$ cat src/rtl/lm07_pkg.sv
`default_nettype none
// ============================================================================
// Module   : lm07_pkg
// Brief    : Shared widths, FSM state type and frame decoding for the LM07
//            temperature monitor.
// Revision : 1.0 - initial release
// ============================================================================
package lm07_pkg;

    localparam int TEMP_W  = 13;
    localparam int FRAME_W = 16;

    typedef enum logic [1:0] {
        IDLE = 2'd0,
        BUSY = 2'd1,
        ACC  = 2'd2
    } state_t;

    // The temperature sits in the top TEMP_W bits; the low bits are status/junk.
    function automatic logic [TEMP_W-1:0] frame_to_temp(input logic [FRAME_W-1:0] frame);
        return TEMP_W'(frame >> (FRAME_W - TEMP_W));
    endfunction

endpackage
`default_nettype wire

$ cat src/rtl/lm07_avg.sv
`default_nettype none
// ============================================================================
// Module   : lm07_avg
// Brief    : Block averager - accumulates 2**AVG_LOG2 signed samples and
//            publishes their floored mean with a one-cycle valid pulse.
// Revision : 1.0 - initial release
// ============================================================================
module lm07_avg
    import lm07_pkg::*;
#(
    parameter int AVG_LOG2 = 2
) (
    input  logic              clk,
    input  logic              rst_n,
    input  logic              i_add,
    input  logic              i_clr,
    input  logic [TEMP_W-1:0] i_sample,
    output logic [TEMP_W-1:0] o_avg_temp,
    output logic              o_avg_valid,
    output logic              o_fire,
    output logic [TEMP_W-1:0] o_avg_new
);

    // The accumulator holds at most 2**AVG_LOG2 samples, so these extra bits
    // are exactly enough to never overflow.
    localparam int c_ACC_W = TEMP_W + AVG_LOG2;
    localparam int c_CNT_W = (AVG_LOG2 > 0) ? AVG_LOG2 : 1;
    localparam logic [c_CNT_W-1:0] c_LAST = c_CNT_W'((1 << AVG_LOG2) - 1);

    logic signed [c_ACC_W-1:0] r_acc;
    logic        [c_CNT_W-1:0] r_cnt;
    logic signed [c_ACC_W-1:0] w_sample_ext;
    logic signed [c_ACC_W-1:0] w_sum;

    assign w_sample_ext = c_ACC_W'($signed(i_sample));
    assign w_sum        = r_acc + w_sample_ext;
    // Arithmetic shift floors toward -inf, which is the intended rounding.
    assign o_avg_new    = TEMP_W'(w_sum >>> AVG_LOG2);
    // Exposed so the alarm can update on the same edge as the average.
    assign o_fire       = i_add && !i_clr && (r_cnt == c_LAST);

    // Accumulate samples; on the last one publish the mean and restart the block.
    always_ff @(posedge clk or negedge rst_n) begin
        if (!rst_n) begin
            r_acc       <= '0;
            r_cnt       <= '0;
            o_avg_temp  <= '0;
            o_avg_valid <= 1'b0;
        end else begin
            o_avg_valid <= 1'b0;
            if (i_clr) begin
                r_acc <= '0;
                r_cnt <= '0;
            end else if (i_add) begin
                if (r_cnt == c_LAST) begin
                    r_acc       <= '0;
                    r_cnt       <= '0;
                    o_avg_temp  <= o_avg_new;
                    o_avg_valid <= 1'b1;
                end else begin
                    r_acc <= w_sum;
                    r_cnt <= r_cnt + c_CNT_W'(1);
                end
            end
        end
    end

endmodule
`default_nettype wire

$ cat src/rtl/lm07_temp_monitor.sv
`default_nettype none
// ============================================================================
// Module   : lm07_temp_monitor
// Brief    : Periodically requests LM07 reads, captures the temperature,
//            averages it and drives an over-temperature alarm with
//            hysteresis plus a sticky read-timeout error.
// Revision : 1.0 - initial release
// ============================================================================
module lm07_temp_monitor
    import lm07_pkg::*;
#(
    parameter int SAMPLE_PERIOD = 64,
    parameter int AVG_LOG2      = 2,
    parameter int TIMEOUT       = 32
) (
    input  logic               SYSCLK,
    input  logic               RSTN,
    input  logic               en,
    output logic               rd_req,
    input  logic               rd_valid,
    input  logic [FRAME_W-1:0] rd_data,
    input  logic [TEMP_W-1:0]  th_hi,
    input  logic [TEMP_W-1:0]  th_lo,
    input  logic               err_clr,
    output logic [TEMP_W-1:0]  last_temp,
    output logic [TEMP_W-1:0]  avg_temp,
    output logic               avg_valid,
    output logic               alarm,
    output logic               timeout_err
);

    localparam int                 c_PER_W      = $clog2(SAMPLE_PERIOD);
    localparam logic [c_PER_W-1:0] c_PER_RELOAD = c_PER_W'(SAMPLE_PERIOD - 1);
    localparam int                 c_TO_W       = $clog2(TIMEOUT + 1);
    localparam logic [c_TO_W-1:0]  c_TO_LOAD    = c_TO_W'(TIMEOUT);
    localparam logic [c_TO_W-1:0]  c_TO_LAST    = c_TO_W'(1);

    logic [c_PER_W-1:0] r_per_cnt;
    logic [c_TO_W-1:0]  r_to_cnt;
    state_t             r_state;
    state_t             w_state_nxt;
    logic               w_tick;
    logic               w_issue;
    logic               w_capture;
    logic               w_expire;
    logic               w_add;
    logic               w_clr;
    logic               w_fire;
    logic [TEMP_W-1:0]  w_avg_new;

    assign w_tick = en && (r_per_cnt == '0);
    assign w_add  = en && (r_state == ACC);
    assign w_clr  = !en;

    // Free-running sample period; parked at full count while disabled.
    always_ff @(posedge SYSCLK or negedge RSTN) begin
        if (!RSTN) begin
            r_per_cnt <= c_PER_RELOAD;
        end else if (!en || (r_per_cnt == '0)) begin
            r_per_cnt <= c_PER_RELOAD;
        end else begin
            r_per_cnt <= r_per_cnt - 1'b1;
        end
    end

    // FSM state register.
    always_ff @(posedge SYSCLK or negedge RSTN) begin
        if (!RSTN) begin
            r_state <= IDLE;
        end else begin
            r_state <= w_state_nxt;
        end
    end

    // Next-state and control strobes; disabling abandons any read in flight.
    always_comb begin
        w_state_nxt = r_state;
        w_issue     = 1'b0;
        w_capture   = 1'b0;
        w_expire    = 1'b0;
        if (!en) begin
            w_state_nxt = IDLE;
        end else begin
            case (r_state)
                IDLE: begin
                    if (w_tick) begin
                        w_issue     = 1'b1;
                        w_state_nxt = BUSY;
                    end
                end
                BUSY: begin
                    // A late-but-valid answer beats an expiring counter.
                    if (rd_valid) begin
                        w_capture   = 1'b1;
                        w_state_nxt = ACC;
                    end else if (r_to_cnt == c_TO_LAST) begin
                        w_expire    = 1'b1;
                        w_state_nxt = IDLE;
                    end
                end
                ACC: begin
                    w_state_nxt = IDLE;
                end
                default: begin
                    w_state_nxt = IDLE;
                end
            endcase
        end
    end

    // Read timeout: loaded on request, the error fires on the edge it hits zero.
    always_ff @(posedge SYSCLK or negedge RSTN) begin
        if (!RSTN) begin
            r_to_cnt <= '0;
        end else if (w_issue) begin
            r_to_cnt <= c_TO_LOAD;
        end else if ((r_state == BUSY) && (r_to_cnt != '0)) begin
            r_to_cnt <= r_to_cnt - 1'b1;
        end
    end

    // Request pulse, sample capture, sticky error and hysteretic alarm.
    always_ff @(posedge SYSCLK or negedge RSTN) begin
        if (!RSTN) begin
            rd_req      <= 1'b0;
            last_temp   <= '0;
            timeout_err <= 1'b0;
            alarm       <= 1'b0;
        end else begin
            rd_req <= w_issue;
            if (w_capture) begin
                last_temp <= frame_to_temp(rd_data);
            end
            if (w_expire) begin
                timeout_err <= 1'b1;
            end else if (err_clr) begin
                timeout_err <= 1'b0;
            end
            if (w_fire) begin
                if ($signed(w_avg_new) > $signed(th_hi)) begin
                    alarm <= 1'b1;
                end else if ($signed(w_avg_new) < $signed(th_lo)) begin
                    alarm <= 1'b0;
                end
            end
        end
    end

    lm07_avg #(
        .AVG_LOG2 (AVG_LOG2)
    ) u_avg (
        .clk         (SYSCLK),
        .rst_n       (RSTN),
        .i_add       (w_add),
        .i_clr       (w_clr),
        .i_sample    (last_temp),
        .o_avg_temp  (avg_temp),
        .o_avg_valid (avg_valid),
        .o_fire      (w_fire),
        .o_avg_new   (w_avg_new)
    );

endmodule
`default_nettype wire

$ cat config.mk
export PLATFORM = ihp-sg13g2
export DESIGN_NAME = lm07_temp_monitor
export DESIGN_NICKNAME = d
export VERILOG_FILES = /design/src/rtl/lm07_pkg.sv /design/src/rtl/lm07_avg.sv /design/src/rtl/lm07_temp_monitor.sv
export SDC_FILE = /design/constraint.sdc
export NUM_CORES = 1
export LEC_CHECK = 0
export ABC_AREA = 1
export BUFFER_PORTS_ARGS = -buffer_cell sg13g2_buf_2
export CORE_AREA = 20 20 154 170
export DETAILED_ROUTE_END_ITERATION = 8
export DIE_AREA = 0 0 174 190
export PLACE_DENSITY = 0.57
export REMOVE_ABC_BUFFERS = 1
export SYNTH_ARGS = -nofsm -noshare
export SYNTH_HDL_FRONTEND = slang
export SYNTH_HIERARCHICAL = 1
export SYNTH_SLANG_ARGS = --single-unit
$ cat constraint.sdc
create_clock -name SYSCLK -period 4.8 [get_ports SYSCLK]
set_clock_uncertainty 0.15 [all_clocks]
set_input_delay 0.24 -clock SYSCLK [delete_from_list [all_inputs] [get_ports SYSCLK]]
set_output_delay 0.24 -clock SYSCLK [all_outputs]
set_load 0.02 [all_outputs]
==> results.md, run 1 <==
* Power density over the cells at 179.2 nW/um2
* Drt drc at 0
* Tightest Pin Transition at 0.2932 ns
* Final Util at 0.4229
* Worst Path Required at 4.83 ns
* Die Y at 190 um
* Post-CTS sizing at 0
* Synth Register Bits at 61
* Routed vias/inst at 5.323
* CP Class: flop to flop
* Metal4 Wirelength at 73 um
* I/O Buffers at 73
* Initial core utilization at 0.3317
* Worst Path Arrival at 2.72 ns
* Routed Metal2 length at 6500 um
* Mapped Area at 6358 um2
* Root Driver: buf_8
* H-tree Lvls at 4
* Final Hold Vio Count at 0
* Share of cells above drive strength 1 at 0.2306
* Worst-path clk slew at 0.03 ns
* Initial DRC count at 86
* Die width at 174 um
* CTS tree: done
* Slew margin rel. at 0.8831
* Top Ports at 77
* Via count at 2,954
* Sequential area share after synthesis at 0.4701
* Syn_area_per_cell at 14.58 um2
* Hold/Removal Path Class: primary input to flop
* # setup viols final at 0
* Max clock buf depth at 2
* Routed Metal3 length at 5464 um
* Routability Congestion at 0.5295
* Final period util at 0.5616
* Total clock sinks at 61
* Slew Viols, Final at 0
* Post-synth top area share at 0.4701
* CP max FO at 5
* CP max stage cell: dfrbpq_1
* Crit path top cell by count: nand2_2
* Clk Latency, worst-skew pair at 0.29 ns
* Leading cell type in the layout, fill and taps excluded: nand2_1
* Post-synthesis compound-gate area fraction at 0.08330
* Core ar. at 19,170 um2
* Largest family of logic cells by synthesized area: simple AND/OR/NAND/NOR gates
* Ant diodes at 0
* Post-layout min period at 2.696 ns
* Ys flop type: dfrbpq_1
* Peak supply drop at 2.748 mV
* Post-CTS setup buffers at 0
* Synth cell types at 29
* Status: finished, violations left
* Post-DP HPWL at 9962 um
* Row count at 38
* Largest net degree at the start of global routing at 17
* Area grow syn2layout at 27.51%
* First-pass GRT wire length at 19,060 um
* Simple-Gate Fraction of Synth Area at 0.2668
* Setup_tns at 0 ns
* Max-fanout violation count at 1
* Initial antenna violation count at 0
* Pleak at 743.3 nW
* Post-DR wirelength/cell at 21.69 um
* Area share of xor/xnor cells in the synthesized design at 0.03881
* Yosys top cell by area: dfrbpq_1
* First-pass DRT Iterations at 4
* RSZ-0062 raised after global routing: false
* Startpoint Class: flop
* Most frequent cells in the layout: nand2_1, buf_2, inv_1
* Warnings from Yosys at 4
* Post-Synthesis Cells at 436
* Total gr overflow at 0
* DRT Wirelength at 12,040 um
* Setup crit end kind: flop
* Max-Cap Viols at 0
* Num CTS Buffers at 17
* Antenna viol nets, final at 0
* Final net count at 601
* GRT Total Usage at 0.05162
* F_max at 0.3709 GHz
* Mux cell area share after synthesis at 0.06850
* Fill cells at 1,188
* Synth top area cells: dfrbpq_1, nand2_1, mux2_1, inv_1, o21ai_1
* Failing checks: fanout limit
* Slowest stage delay, CP at 0.22 ns
* Number of global-route vias before repair at 3,166
* DIE AREA at 33,060 um2
* # Taps at 0
-- kinds of logic (layout without fill, tap and decap cells) --
family | Yosys count | after routing
compound gates | 56 | 56
xor+xnor | 17 | 17
buf+inv | 78 | 197
flops | 61 | 61
mux | 24 | 24
simple gates | 200 | 200
-- metrics by stage --
stage	instance area, um2	hold WS [ns]	cells	total power, mW	setup slack, ns
final	8107	0.02708	555	1.453	2.104
after CTS	8107	0.009981	555	1.465	2.094
after detailed placement	7096	0.1124	520	0.7696	2.093
after global placement	7096	0.1082	520	0.7680	2.156
after floorplan	6325	0.09626	432	0.7368	2.400
after global routing	8107	0.02820	555	1.492	1.804
-- timing repair --
action / CTS / global route
hold buffers: 15 / 0
hold endpoints to repair: 17 / 0
endpoints found under the setup margin: 0 / 0
-- registers in the layout, indices dropped and copies added, names as in the netlist --
name               flops
alarm                  1
last_temp             13
r_per_cnt              6
r_state                2
r_to_cnt               6
rd_req                 1
timeout_err            1
u_avg/o_avg_temp      13
u_avg/o_avg_valid      1
u_avg/r_acc           15
u_avg/r_cnt            2
-- layer usage --
layer / track usage / part of all wire
Metal4: 0 / 0.0061
Metal2: 0.1243 / 0.54
Metal5: 0 / 0
Metal3: 0.08632 / 0.45
-- critical path, delay by kind of cell (launching register included) --
family	cells	cell delay, ns
flops	1	0.22
compound gates	2	0.22
simple gates	26	1.99
-- worst paths after layout --
| kind | from | end | slack [ns] | depth (start not counted) |
|---|---|---|---|---|
| worst max-delay path | last_temp[0] | alarm | 2.10 | 28 |
| worst min-delay path | en | r_state[0] | 0.03 | 3 |
| worst max register to register | last_temp[0] | alarm | 2.10 | 28 |
| worst min register to register | r_per_cnt[0] | r_per_cnt[0] | 0.12 | 1 |
| max in group asynchronous | RSTN | u_avg/r_acc[3] | 2.95 | 7 |
| min in group asynchronous | RSTN | rd_req | 0.35 | 2 |
-- area by class of cell --
type                            instances  area, um2  share of cell area
Clock buffer                           17      749.3             0.09244
Inverter                               74      428.2             0.05282
Clock inverter                          3      16.33            0.002014
Sequential cell                        61       2988              0.3686
Timing Repair Buffer                  103       1016              0.1253
Multi-Input combinational cell        297       2908              0.3588
-- cell usage after synthesis, drive strengths merged (6+ instances only) --
cell      n
nand2b   15
a21oi    14
nand3    15
xor2     13
dfrbpq   61
a22oi     6
mux2     24
nor3     15
nor2b    10
nand2   100
nor2     37
o21ai    33
inv      74
-- where the power goes --
group | switching [mW] | internal [mW]
sequential | 0.00487 | 0.692
combinational | 0.0383 | 0.0347
clock | 0.183 | 0.499
total | 0.226 | 1.23
No activity file was read; power rests on OpenSTA's default activity.
==> run 2, diff against run 1 <==
==> constraint.sdc (replaced) <==
create_clock -name SYSCLK -period 2.8 [get_ports SYSCLK]
set_clock_uncertainty 0.15 [all_clocks]
set_input_delay 0.14 -clock SYSCLK [delete_from_list [all_inputs] [get_ports SYSCLK]]
set_output_delay 0.14 -clock SYSCLK [all_outputs]
set_load 0.02 [all_outputs]
==> run 2 against run 1 <==
The run still ends with fanout limit unresolved. Die area did not move. Worst setup slack got worse by 1.9 ns. Critical path depth did not move. Sequential share of layout area fell by 0.44 points. Worst hold slack improved by 0.013 ns. Core utilization rose by 0.56 points. Critical path type unchanged. Largest cell class unchanged. Largest power group unchanged. Highest routed layer unchanged.
==> results.md, run 2 (synthesis results as in run 1) <==
* H-tree Lvls at 4 (unchanged)
* Largest registers: u_avg/r_acc (15), last_temp (13), u_avg/o_avg_temp (13)
* Leading cell type in the layout, fill and taps excluded: nand2_1
* Fin area at 8214 um2 (+1.3%)
* Hold Slack at 0.04010 ns (+0.01303 ns)
* Clk Latency, worst-skew pair at 0.29 ns (about the same)
* Peak supply drop at 14.22 mV (+420%)
* Worst Path Arrival at 2.59 ns (-0.13 ns)
* Routed Metal2 length at 6755 um (+3.9%)
* Post-layout min period at 2.563 ns (-0.1331 ns)
* Antenna viol nets, final at 0 (unchanged)
* Total gr overflow at 0 (unchanged)
* CP max FO at 3 (-2)
* Worst-path clk slew at 0.03 ns (about the same)
* Setup crit end kind: flop
* Core ar. at 19,170 um2 (unchanged)
* Pleak at 739.0 nW (-0.57%)
* Critical path origin: u_avg/r_acc[0]
* Slowest stage delay, CP at 0.20 ns (-0.02 ns)
* First-pass GRT wire length at 19,820 um (+4.0%)
* CP max stage cell: dfrbpq_1
* Startpoint Class: flop
* Critical Path End: alarm
* Row count at 38 (unchanged)
* Final period util at 0.9152 (+0.3536)
* Max FFs per register at 15 (unchanged)
* Post-DR wirelength/cell at 22.08 um (+1.8%)
* Max clock buf depth at 2 (unchanged)
* # setup viols final at 0 (unchanged)
* R2R depth at 28 (unchanged)
* Routed vias/inst at 5.414 (+1.7%)
* Initial antenna violation count at 0 (unchanged)
* GRT Total Usage at 0.05338 (+0.001755)
* Power density over the cells at 304.5 nW/um2 (+70%)
* DRT Wirelength at 12,430 um (+3.3%)
* Ant diodes at 0 (unchanged)
* Initial DRC count at 84 (-2.3%)
* RR Endpoint: alarm
* CTS tree: done
* Routability Congestion at 0.5302 (+0.13%)
* Root Driver: buf_8
* Max-fanout violation count at 1 (unchanged)
* Hold/Removal Path Class: primary input to flop
* Max-Cap Viols at 0 (unchanged)
* CP Class: flop to flop
* Worst Path Required at 2.82 ns (-2.01 ns)
* Num CTS Buffers at 17 (unchanged)
* DIE AREA at 33,060 um2 (unchanged)
* First-pass DRT Iterations at 4 (unchanged)
* Failing checks: fanout limit
* Tightest Pin Transition at 0.3309 ns (+0.03770 ns)
* F_max at 0.3902 GHz (+5.2%)
* Setup_tns at 0 ns (unchanged)
* Slew Viols, Final at 0 (unchanged)
* Via count at 3,048 (+3.2%)
* Final Hold Vio Count at 0 (unchanged)
* Final net count at 609 (+1.3%)
* Top Ports at 77 (unchanged)
* Post-DP HPWL at 10,100 um (+1.4%)
* Fill cells at 1,170 (-1.5%)
* Slew margin rel. at 0.8680 (-0.01503)
* Biggest register: u_avg/r_acc
* R2r setup slk at 0.24 ns (-1.87 ns)
* Drt drc at 0 (unchanged)
* Area grow syn2layout at 29.20%
* # Taps at 0 (unchanged)
* Die width at 174 um (unchanged)
* Status: finished, violations left
* Total clock sinks at 61 (unchanged)
* Post-DP Area at 7096 um2 (unchanged)
* Metal4 Wirelength at 84 um (+15%)
* Power, Total at 2.501 mW (+72%)
* Largest net degree at the start of global routing at 17 (unchanged)
* FF-to-FF Start: u_avg/r_acc[0]
* Number of global-route vias before repair at 3,201 (+1.1%)
* Crit path top cell by count: nand2_2
* Final Util at 0.4285 (+0.005585)
* Most frequent cells in the layout: nand2_1, buf_2, inv_1
* Die Y at 190 um (unchanged)
* Share of cells above drive strength 1 at 0.2309 (+0.0002752)
* I/O Buffers at 73 (unchanged)
* Initial core utilization at 0.3317 (unchanged)
* Routed Metal3 length at 5594 um (+2.4%)
run 2: cell count changes in the layout (fill, tap and decap cells not counted), sizes merged:
cell / previous run / this run
dlygate4sd3: 15 / 20
buf: 105 / 108
run 2: critical path: cells and delay by family (launching register included):
family	cells	cell delay [ns]
AO/OA/AOI/OAI	2	0.18
flip-flops	1	0.20
AND/OR/NAND/NOR	26	1.92
run 2: metrics by stage:
step | setup WS [ns] | instances
floorplan | 0.3996 | 432
finish | 0.2373 | 563
global placement | 0.2418 | 520
global route | -0.004048 | 563
CTS | 0.1668 | 560
detailed placement | 0.1663 | 520
run 2: layout make-up:
cell class / instances / area, um2 / share of cell area
sequential: 61 / 2992 / 0.3643
multi-input combinational: 297 / 2908 / 0.3541
timing repair buffer: 111 / 1119 / 0.1363
clock buffer: 17 / 749.3 / 0.09123
inverter: 74 / 428.2 / 0.05213
clock inverter: 3 / 16.33 / 0.001988
run 2: power by group:
part / internal [mW] / total [mW] / switching (mW)
Sequential: 1.19 / 1.20 / 0.00854
Clock: 0.856 / 1.17 / 0.318
Combinational: 0.0621 / 0.130 / 0.0681
run 2: worst min-delay path by stage:
stage | start | slack, ns | depth (start not counted) | endpoint
2_1_floorplan | err_clr | 0.07 | 1 | timeout_err
3_3_place_gp | r_per_cnt[0] | 0.11 | 1 | r_per_cnt[0]
3_5_place_dp | r_per_cnt[0] | 0.12 | 1 | r_per_cnt[0]
4_1_cts | th_lo[12] | 0.03 | 6 | alarm
5_1_grt | th_lo[12] | 0.06 | 6 | alarm
6_report | th_lo[12] | 0.04 | 6 | alarm
run 2: what timing repair did:
action | 4_1_cts | 5_1_grt
hold buffers | 20 | 0
setup endpoints to repair | 0 | 1
setup buffers | 0 | 3
endpoints found under the hold margin | 25 | 0
gates resized for setup | 0 | 2
run 2: layer usage:
metal / GRT usage / vias up / share of wire
Metal5: 0 / - / 0
Metal4: 0 / 0 / 0.0068
Metal3: 0.08570 / 35 / 0.45
Metal2: 0.1332 / 1330 / 0.54
Metal1: - / 1683 / -
